===== src/rtl/control_sequencer.sv =====
// Hardwired control sequencer: fetch T0-T2, decode IR, execute T3-T6, then halt or refetch.
module control_sequencer #(
    parameter int unsigned IR_WIDTH = 32,
    parameter int unsigned OP_WIDTH = 5
) (
    input  logic                Clock_i,
    input  logic                Clear_i,
    input  logic [IR_WIDTH-1:0] IR_i,
    input  logic                Stop_i,
    output logic                PCout_o,
    output logic                Zlowout_o,
    output logic                ZHighout_o,
    output logic                HIout_o,
    output logic                LOout_o,
    output logic                MDRout_o,
    output logic                Cout_o,
    output logic                MARin_o,
    output logic                PCin_o,
    output logic                MDRin_o,
    output logic                IRin_o,
    output logic                Yin_o,
    output logic                ZLowIn_o,
    output logic                ZHighIn_o,
    output logic                HIin_o,
    output logic                LOin_o,
    output logic                IncPC_o,
    output logic                Read_o,
    output logic                Gra_o,
    output logic                Grb_o,
    output logic                Grc_o,
    output logic                Rin_o,
    output logic                Rout_o,
    output logic [OP_WIDTH-1:0] ALU_op_o,
    output logic                Run_o,
    output logic                Illegal_o
);

    typedef enum logic [3:0] {
        S_RESET = 4'd0,
        S_T0    = 4'd1,
        S_T1    = 4'd2,
        S_T2    = 4'd3,
        S_T3    = 4'd4,
        S_T4    = 4'd5,
        S_T5    = 4'd6,
        S_T6    = 4'd7,
        S_HALT  = 4'd8
    } state_e;

    typedef enum logic [2:0] {
        C_RTYPE,
        C_IMM,
        C_MULDIV,
        C_UNARY,
        C_NOP,
        C_HALT,
        C_ILLEGAL
    } op_class_e;

    state_e              state_q, state_d;
    op_class_e           op_class;
    logic [OP_WIDTH-1:0] opcode;
    logic [OP_WIDTH-1:0] imm_alu;
    logic                boundary;
    logic                unused_ir_bits;

    assign opcode         = IR_i[IR_WIDTH-1 -: OP_WIDTH];
    assign unused_ir_bits = ^IR_i[IR_WIDTH-OP_WIDTH-1:0];

    // Classify the opcode and map immediate forms onto their register ALU codes.
    always_comb begin
        op_class = C_ILLEGAL;
        imm_alu  = OP_WIDTH'(5'b00011);
        if (opcode >= OP_WIDTH'(5'b00011) && opcode <= OP_WIDTH'(5'b01011)) begin
            op_class = C_RTYPE;
        end else if (opcode >= OP_WIDTH'(5'b01100) && opcode <= OP_WIDTH'(5'b01110)) begin
            op_class = C_IMM;
        end else if (opcode == OP_WIDTH'(5'b01111) || opcode == OP_WIDTH'(5'b10000)) begin
            op_class = C_MULDIV;
        end else if (opcode == OP_WIDTH'(5'b10001) || opcode == OP_WIDTH'(5'b10010)) begin
            op_class = C_UNARY;
        end else if (opcode == OP_WIDTH'(5'b11010)) begin
            op_class = C_NOP;
        end else if (opcode == OP_WIDTH'(5'b11011)) begin
            op_class = C_HALT;
        end
        if (opcode == OP_WIDTH'(5'b01101)) begin
            imm_alu = OP_WIDTH'(5'b00101);
        end else if (opcode == OP_WIDTH'(5'b01110)) begin
            imm_alu = OP_WIDTH'(5'b00110);
        end
    end

    // State register; Clear wins over everything, including mid-instruction.
    always_ff @(posedge Clock_i) begin
        if (Clear_i) begin
            state_q <= S_RESET;
        end else begin
            state_q <= state_d;
        end
    end

    // Next-state and Moore strobe decode from state and opcode.
    always_comb begin
        state_d    = state_q;
        boundary   = 1'b0;
        PCout_o    = 1'b0;
        Zlowout_o  = 1'b0;
        ZHighout_o = 1'b0;
        HIout_o    = 1'b0;
        LOout_o    = 1'b0;
        MDRout_o   = 1'b0;
        Cout_o     = 1'b0;
        MARin_o    = 1'b0;
        PCin_o     = 1'b0;
        MDRin_o    = 1'b0;
        IRin_o     = 1'b0;
        Yin_o      = 1'b0;
        ZLowIn_o   = 1'b0;
        ZHighIn_o  = 1'b0;
        HIin_o     = 1'b0;
        LOin_o     = 1'b0;
        IncPC_o    = 1'b0;
        Read_o     = 1'b0;
        Gra_o      = 1'b0;
        Grb_o      = 1'b0;
        Grc_o      = 1'b0;
        Rin_o      = 1'b0;
        Rout_o     = 1'b0;
        ALU_op_o   = '0;
        Run_o      = 1'b0;
        Illegal_o  = 1'b0;

        case (state_q)
            S_RESET: state_d = S_T0;
            S_T0: begin
                Run_o = 1'b1; PCout_o = 1'b1; MARin_o = 1'b1; IncPC_o = 1'b1; ZLowIn_o = 1'b1;
                state_d = S_T1;
            end
            S_T1: begin
                Run_o = 1'b1; Zlowout_o = 1'b1; PCin_o = 1'b1; Read_o = 1'b1; MDRin_o = 1'b1;
                state_d = S_T2;
            end
            S_T2: begin
                Run_o = 1'b1; MDRout_o = 1'b1; IRin_o = 1'b1;
                state_d = S_T3;
            end
            S_T3: begin
                Run_o = 1'b1;
                state_d = S_T4;
                case (op_class)
                    C_RTYPE, C_IMM: begin Grb_o = 1'b1; Rout_o = 1'b1; Yin_o = 1'b1; end
                    C_MULDIV:       begin Gra_o = 1'b1; Rout_o = 1'b1; Yin_o = 1'b1; end
                    C_UNARY: begin
                        Grb_o = 1'b1; Rout_o = 1'b1; ZLowIn_o = 1'b1; ALU_op_o = opcode;
                    end
                    C_HALT:    state_d = S_HALT;
                    C_ILLEGAL: begin Illegal_o = 1'b1; boundary = 1'b1; end
                    default:   boundary = 1'b1;
                endcase
            end
            S_T4: begin
                Run_o = 1'b1;
                state_d = S_T5;
                case (op_class)
                    C_RTYPE: begin
                        Grc_o = 1'b1; Rout_o = 1'b1; ZLowIn_o = 1'b1; ALU_op_o = opcode;
                    end
                    C_IMM: begin Cout_o = 1'b1; ZLowIn_o = 1'b1; ALU_op_o = imm_alu; end
                    C_MULDIV: begin
                        Grb_o = 1'b1; Rout_o = 1'b1; ZLowIn_o = 1'b1; ZHighIn_o = 1'b1;
                        ALU_op_o = opcode;
                    end
                    C_UNARY: begin Zlowout_o = 1'b1; Gra_o = 1'b1; Rin_o = 1'b1; boundary = 1'b1; end
                    default: boundary = 1'b1;
                endcase
            end
            S_T5: begin
                Run_o = 1'b1;
                case (op_class)
                    C_RTYPE, C_IMM: begin
                        Zlowout_o = 1'b1; Gra_o = 1'b1; Rin_o = 1'b1; boundary = 1'b1;
                    end
                    C_MULDIV: begin Zlowout_o = 1'b1; LOin_o = 1'b1; state_d = S_T6; end
                    default:  boundary = 1'b1;
                endcase
            end
            S_T6: begin
                Run_o = 1'b1; ZHighout_o = 1'b1; HIin_o = 1'b1; boundary = 1'b1;
            end
            S_HALT:  state_d = S_HALT;
            default: state_d = S_RESET;
        endcase

        // Instruction boundary: Stop is only honoured here.
        if (boundary) begin
            state_d = Stop_i ? S_HALT : S_T0;
        end
    end

endmodule


===== config.mk =====
export PLATFORM = asap7
export DESIGN_NAME = control_sequencer
export DESIGN_NICKNAME = d
export VERILOG_FILES = /design/src/rtl/control_sequencer.sv
export SDC_FILE = /design/constraint.sdc
export NUM_CORES = 1
export LEC_CHECK = 0
export BUFFER_PORTS_ARGS = -buffer_cell BUFx4_ASAP7_75t_R
export CORE_MARGIN = 1.5
export CORE_UTILIZATION = 42
export CORNER = BC
export DETAILED_ROUTE_END_ITERATION = 8
export GPL_ROUTABILITY_DRIVEN = 0
export GPL_TIMING_DRIVEN = 0
export HOLD_SLACK_MARGIN = 8.0
export PLACE_DENSITY = 0.81
export SKIP_CTS_REPAIR_TIMING = 1
export SYNTH_ARGS = -nofsm -noshare
export SYNTH_HDL_FRONTEND = slang
export SYNTH_SLANG_ARGS = --single-unit

===== constraint.sdc =====
# times in ps, capacitances in fF
create_clock -name Clock_i -period 232 [get_ports Clock_i]
set_input_delay 46.4 -clock Clock_i [delete_from_list [all_inputs] [get_ports Clock_i]]
set_output_delay 46.4 -clock Clock_i [all_outputs]
set_load 1 [all_outputs]

### Word-level counts from Yosys, hierarchy flattened

Index checks and enable logic that the tools add are counted.

| word-level totals | value |
|---|---|
| word-level logic and storage cells | 89 |
| output and inout port bits | 30 |
| register bits after elaboration | 4 |
| ROM bits | 0 |
| latch bits | 0 |
| memories | 0 |
| memory bits (writable) | 0 |
| bits of input ports | 35 |

| cells by class | value |
|---|---|
| shift-type cells | 0 |
| bitwise operators | 0 |
| equality and inequality tests | 23 |
| divide/modulo/power cells | 0 |
| $lt $le $gt $ge | 4 |
| reduce and logical (&&, ||, !) cells | 14 |
| multiplexer cells | 47 |
| add/subtract/negate cells | 0 |
| multipliers | 0 |

Operator list:

| kind | number |
|---|---|
| $pmux W4 S9 | 1 |
| $eq A5 B5 Y1 const B | 5 |
| $mux W1 | 24 |
| $pmux W5 S2 | 2 |
| $mux W3 | 6 |
| $eq A4 B3 Y1 const B | 4 |
| $mux W4 | 4 |
| $eq A5 B4 Y1 const B | 3 |
| $le A5 B4 Y1 const B | 2 |
| $pmux W1 S3 | 3 |
| $eq A4 B2 Y1 const B | 2 |
| $reduce_or A7 Y1 | 1 |
| $eq A3 B2 Y1 const B | 2 |
| $eq A3 B3 Y1 const B | 2 |
| $pmux W1 S2 | 3 |
| $reduce_or A3 Y1 | 2 |
| $ge A5 B2 Y1 const B | 1 |
| $ge A5 B4 Y1 const B | 1 |
| $mux W5 | 1 |
| $reduce_or A5 Y1 | 1 |
| $eq A4 B1 Y1 const B | 1 |
| $eq A4 B4 Y1 const B | 1 |
| $logic_not A4 Y1 | 1 |
| $mux W2 | 2 |
| 10 further kinds | 13 |

### Logic depth before layout (Yosys ltp)

Gate-level depths: netlist of run 1.

| logic depth | value |
|---|---|
| depth after elaboration | 13 |
| mapped depth | 6 |
| gate-level depth less buffers | 5 |

### Least setup slack after synthesis of run 1

No wires, ideal clock.

| path | value |
|---|---|
| path type | input to output |
| start | input port IR_i[29] |
| end | output port ALU_op_o[0] |
| stages | 6 |
| data arrival time | 165.6 ps |
| buffers on the path | 1 |
| required time | 185.6 ps |
| path slack | 20.0 ps |
| cell sequence | BUFx3 -> NOR2x1 -> AND3x1 -> AO21x1 -> AO221x2 -> AO32x1 |

| between the ends | value |
|---|---|
| longest elaborated chain between the ends | 11 |
| elaborated cells on any way between the ends | 32 |
| those cells by class | order compare (4); eq/ne (11); mux (11); reduce/logical (6) |

RTL lines:

| element | RTL line | text |
|---|---|---|
| start: declaration | 8 | `input logic [IR_WIDTH-1:0] IR_i,` |
| $eq A5 B5 Y1 | 84 | `end else if (opcode == OP_WIDTH'(5'b11011)) begin` |
| $mux W2 | 84 |  |
| $mux W2 | 82 | `end else if (opcode == OP_WIDTH'(5'b11010)) begin` |
| $mux W3 | 80 | `end else if (opcode == OP_WIDTH'(5'b10001) \|\| opcode == OP_WIDTH'(5'b10010)) begin` |
| $mux W3 | 78 | `end else if (opcode == OP_WIDTH'(5'b01111) \|\| opcode == OP_WIDTH'(5'b10000)) begin` |
| $mux W3 | 76 | `end else if (opcode >= OP_WIDTH'(5'b01100) && opcode <= OP_WIDTH'(5'b01110)) begin` |
| $mux W3 | 74 | `if (opcode >= OP_WIDTH'(5'b00011) && opcode <= OP_WIDTH'(5'b01011)) begin` |
| $eq A3 B2 Y1 / $logic_not A3 Y1 (equally long branches) | 165 | `case (op_class)` |
| $reduce_or A2 Y1 (no line) | - |  |
| $pmux W5 S2 | 165 |  |
| $pmux W5 S2 (*) | 134 | `case (state_q)` |
| end: declaration | 33 | `output logic [OP_WIDTH-1:0] ALU_op_o,` |

Mark *: on every way between the ends. The rest lies on a longest branch, timed or not.

### Final worst setup path of run 1

| path | value |
|---|---|
| start | register state_q[0] |
| end | output port ALU_op_o[0] |

| between the ends | value |
|---|---|
| longest elaborated chain between the ends | 2 |
| elaborated cells on any way between the ends | 3 |
| those cells by class | eq/ne (2); mux (1) |

RTL lines:

| element | RTL line | text |
|---|---|---|
| start: declaration | 60 | `state_e state_q, state_d;` |
| start signal: assignment | 99 | `state_q <= state_d;` |
| $eq A4 B3 Y1 | 134 |  |
| $pmux W5 S2 (*) | 134 |  |

Marked as above.

==> results of run 1 <==
==> synth_stat cells, types with 2 or more instances <==
library cell	count	area, um^2
BUFx6f	4	0.583
NAND2x1	6	0.525
AND4x2	3	0.350
OA211x2	2	0.233
NOR2x1	5	0.437
AO21x1	7	0.612
BUFx2	10	0.729
AND3x1	4	0.350
AOI21x1	2	0.233
OA21x2	4	0.408
INVx1	8	0.350
AND2x2	11	0.962
BUFx3	3	0.262
AND4x1	5	0.510
OR3x1	7	0.612
AO32x1	4	0.467
DFFHQNx1	4	1.17
OR2x2	2	0.175
==> worst max-delay path by stage <==
stage	cells past startpoint	to	slack (ps)	start
floorplan	6	ALU_op_o[0]	20	IR_i[29]
global placement	7	ALU_op_o[0]	-10	IR_i[31]
detailed placement	7	ALU_op_o[0]	-11	IR_i[31]
CTS	6	ALU_op_o[0]	-27	state_q[0]
global route	6	ALU_op_o[1]	-18	state_q[0]
finish	6	ALU_op_o[0]	-13	state_q[0]
==> stage by stage <==
| stage | util (%) | area (um^2) | worst slack, ps |
|---|---|---|---|
| after floorplan | - | 11.4 | 20.0 |
| after global placement | 62.0 | 15.6 | -10.1 |
| final | 67.6 | 17.0 | -12.8 |
| after global routing | 67.6 | 17.0 | -18.1 |
| after CTS | 62.9 | 15.8 | -27.2 |
| after detailed placement | 62.0 | 15.6 | -10.9 |
==> power by group <==
part	switching (mW)	internal, mW	total [mW]
clock network	0.0107	0.0170	0.0277
logic	0.0385	0.0535	0.0920
registers	0.00197	0.0295	0.0314
total	0.0511	0.100	0.151
==> placed cells by master, fill, tap and decap left out, types with 3 or more instances in the layout <==
cell type / instances
AND2x2: 10
AO21x1: 7
INVx1: 7
NOR2x1: 5
BUFx6f: 8
BUFx2: 12
AND4x2: 3
AND3x1: 3
BUFx4: 24
NAND2x1: 6
OR3x1: 7
BUFx4f: 5
OA21x2: 4
AND4x1: 5
AO32x1: 4
BUFx3: 11
DFFHQNx1: 3
==> logic make-up after synthesis <==
group           after synthesis  share of synthesized area, %
buf+inv                      26                          17.4
other cells                   1                         0.385
simple gates                 52                          46.2
xor+xnor                      1                          1.41
compound gates               24                          24.4
flops                         4                          10.3
==> area by class of cell <==
class                      instances  area share (%)
sequential                         4            6.93
clock buffer                       3            1.28
buffer                            17            10.0
timing repair buffer              40            24.1
tap                               36            6.16
inverter                           9            2.48
tie                                2           0.514
multi-input combinational         77            48.5
==> worst max-delay path: cells and delay by family (launching register included) <==
kind,cells,cell delay [ps]
simple gates,2,53
buf+inv,2,28
compound gates,2,42
flops,1,48
==> layer usage <==
| layer | share of wire [%] | vias up |
|---|---|---|
| M1 | - | 460 |
| M2 | 32 | 591 |
| M3 | 51 | 72 |
| M4 | 12 | 22 |
| M5 | 5.0 | 0 |
| M6 | 0 | 0 |
| M7 | 0 | - |
==> run summary, run 1 <==
run status - finished, violations left
failing checks - setup timing
core area - 25.2 um^2
Lkg Pwr - 13.2 nW
GR peak layer - M3
first-pass GRT wire length - 494 um
Avg Cell Area, Syn - 0.105 um^2
hold path startpoint - Stop_i
arrival time at the worst endpoint - 198 ps
top_reg_cell synth - DFFHQNx1
Die Ht - 8.20 um
Ports - 65
CTS H-tree lvls - 1
DRC viols - 0
Reg clk slew, reported paths - 7 ps
period utilisation layout - 106%
CTS tree - done
Clock Path Buffers - 2
M2 Resource Use GR - 9.99%
Final #Nets - 189
Max-Cap Viols - 0
post-layout min period - 245 ps
ys async rst share - 0%
cell area power density - 8880 nW/um^2
DR pass1 iterations - 2
critical-path maximum fanout - 6
Peak VDD IR - 4130 uV
post-synthesis sequential area ratio - 10.3%
Post-Synthesis Cells - 108
via count - 1145
clock sink count - 4
final setup TNS - -57.4 ps
Layout area overhead - 49.7%
Chip Width - 8.20 um
top flop regs - state_q x4
layout cell share with drive strength beyond 1 - 63.2%
root buffer cell - BUFx2
placed cells - 176
pin count of the biggest net entering global routing - 11
WHS Path Cells - 2
slew margin rel. - 91.3%
1st-iter DRT viols - 24
count of pins over their slew limit - 0
wire length per cell - 1.59 um
unrepaired setup endpoints after global routing - yes
CTS buffer count - 3
grt M4 use - 3.03%
r2r endpoint - state_q[1]
setup violators final - 6
gr usage total - 5.38%
grt total ovfl - 0
worst hold slack - 44.3 ps
Reg2Reg Depth - 6
crit path launch type - flop
Hold Path Class - input pin to flop
Synthesis Warnings - 1
Tightest Pin Transition - 27.8 ps
Worst Skew - 0.985 ps
Final Hold Viols - 0
row cnt - 18
vias per cell - 6.09
max FFs per register - 4
Biggest register - state_q
Tot Pwr - 151 uW
Synth cell types - 35
DR WL M4 - 35 um
Post-Layout Cell Count - 188
Hold Crit Endpoint - state_q[3]
Inserted Diodes - 0
flip-flop and latch area - 1.18 um^2
Worst path slowest cell - DFFHQNx2
Final ANT Viol Nets - 0
final worst slack - -12.8 ps
Detailed Place HPWL - 240 um
Fillers - 161
worst endpoint required time - 186 ps
crit path cell chain - INVx2, AND4x2, AND3x4, AO221x2, AO32x1, BUFx4f
Max Freq - 4080 MHz
WL M3 - 152 um
Routed Wire Length - 299 um
synthesized area - 11.4 um^2
IO Port Bufs - 31
vias in the first global route - 1081
worst skew pair latency - 25 ps
CP max stage delay - 48 ps
Reg2Reg Setup Slack - 51 ps
Yosys reg bits - 4
Die ar. - 67.3 um^2
Multi-input gate area - 8.25 um^2
Initial Util - 45.1%
critical setup path kind - flop to primary output
wl on M2 - 95 um
Reg-to-Reg Start - state_q[0]
CP Capture Type - primary output
M3 GRT Util - 11.2%
Note: power is estimated with default switching activity, not from simulation.
==> run 2: changes to the inputs <==
- CORE_UTILIZATION: 42 -> 38
- PLACE_DENSITY: 0.81 -> 0.77
- clock period: 232 -> 215 ps (I/O delays scaled with it)
==> run 2 against run 1 <==
  * Total power is 7.6% higher
  * Sequential power is 8.3% higher
  * Cell count is 1.1% higher
  * Global-route usage is 0.39 points lower
  * Highest routed layer unchanged
  * Combinational power is 7.6% higher
  * Die area is 6.6% higher
  * The flow still finishes with violations (setup timing)
==> run summary, run 2 (synthesis gave the netlist of run 1 again) <==
run status - finished, violations left
failing checks - setup timing
row cnt - 19
gr usage total - 4.99%
crit path launch type - flop
Worst Skew - 0.678 ps
clock sink count - 4
Inserted Diodes - 0
CTS tree - done
Max Freq - 4230 MHz
Final ANT Viol Nets - 0
CP max stage delay - 49 ps
vias in the first global route - 1067
cell family with the largest share of critical-path delay - simple AND/OR/NAND/NOR gates
CP Capture Type - primary output
wire length per cell - 1.57 um
root buffer cell - BUFx2
DR WL M4 - 30 um
Clock Path Buffers - 2
Die Ht - 8.47 um
cell area power density - 9400 nW/um^2
Final #Nets - 189
Biggest register - state_q
Max-Cap Viols - 0
period utilisation layout - 110%
Worst path slowest cell - DFFHQNx2
critical path depth in cells - 6
final setup TNS - -124 ps
Initial Util - 40.6%
Reg2Reg Depth - 6
1st-iter DRT viols - 9
worst endpoint required time - 172 ps
first-pass GRT wire length - 473 um
count of pins over their slew limit - 0
unrepaired setup endpoints after global routing - yes
Reg2Reg Setup Slack - 43 ps
most frequent cells in the layout - BUFx4, BUFx2, BUFx3
setup violators final - 8
vias per cell - 5.89
hold path startpoint - Stop_i
Reg clk slew, reported paths - 7 ps
crit path cell chain - INVx2, AND4x2, AND3x4, AO221x2, AO32x1, BUFx4f
Tot Pwr - 163 uW
Peak VDD IR - 5150 uV
Reg-to-Reg Start - state_q[0]
max FFs per register - 4
IO Port Bufs - 31
Detailed Place HPWL - 241 um
pin count of the biggest net entering global routing - 11
critical setup path kind - flop to primary output
layout cell share with drive strength beyond 1 - 64.5%
Critical Path Start - state_q[0]
Ports - 65
slew margin rel. - 90.1%
wl on M2 - 104 um
DRC viols - 0
worst skew pair latency - 25 ps
Fillers - 159
Final Hold Viols - 0
Chip Width - 8.47 um
critical-path maximum fanout - 6
core area - 28.0 um^2
Tightest Pin Transition - 31.8 ps
Lkg Pwr - 13.5 nW
post-layout min period - 236 ps
CTS buffer count - 3
Top Layer Used - M5
Layout area overhead - 52.2%
via count - 1119
Final Cell Area - 17.3 um^2
Crit path buffers/inverters - 2
r2r endpoint - state_q[0]
grt total ovfl - 0
most common cell after layout, fill and taps aside - BUFx4
Routed Wire Length - 299 um
top flop regs - state_q x4
Hold Path Class - input pin to flop
CTS H-tree lvls - 1
Die ar. - 71.7 um^2
arrival time at the worst endpoint - 193 ps
Critical Path Sink - ALU_op_o[1]
WL M3 - 144 um
final worst slack - -21.3 ps
DR pass1 iterations - 2
placed inst area - 15.7 um^2
run 2: cell type report:
class	instances	area (um^2)	share of cell area [%]
Sequential cell	4	1.18	6.82
Timing Repair Buffer	40	4.20	24.3
Multi-Input combinational cell	77	8.38	48.4
Tap cell	38	1.11	6.40
Clock buffer	3	0.219	1.26
Tie cell	2	0.0875	0.505
Inverter	9	0.423	2.44
Buffer	17	1.71	9.86
run 2: stage by stage:
stage | cells | setup WS (ps) | util (%) | hold slack [ps]
global placement | 178 | -20.5 | 56.1 | 66.2
CTS | 181 | -39.8 | 56.9 | 40.9
finish | 190 | -21.3 | 61.9 | 41.2
global route | 190 | -27.2 | 61.9 | 40.7
floorplan | 109 | 9.83 | - | 49.0
detailed placement | 178 | -21.1 | 56.1 | 67.1
run 2: layer usage:
metal,up-vias,GRT usage [%]
M7,-,0
M1,460,-
M3,60,10.4
M5,0,1.74
M6,0,0
M4,24,2.66
M2,575,9.43
run 2: worst min path at each step:
stage                            end  cells after the start
after global placement    state_q[3]                      3
final                     state_q[3]                      2
after global routing      state_q[3]                      2
after CTS                 state_q[3]                      2
after floorplan           state_q[3]                      1
after detailed placement  state_q[3]                      3
run 2: power breakdown:
group	switching (mW)	leakage, nW	internal (mW)
sequential	0.00216	0.685	0.0318
combinational	0.0418	12.7	0.0571
clock	0.0113	0.130	0.0184
total	0.0553	13.5	0.107
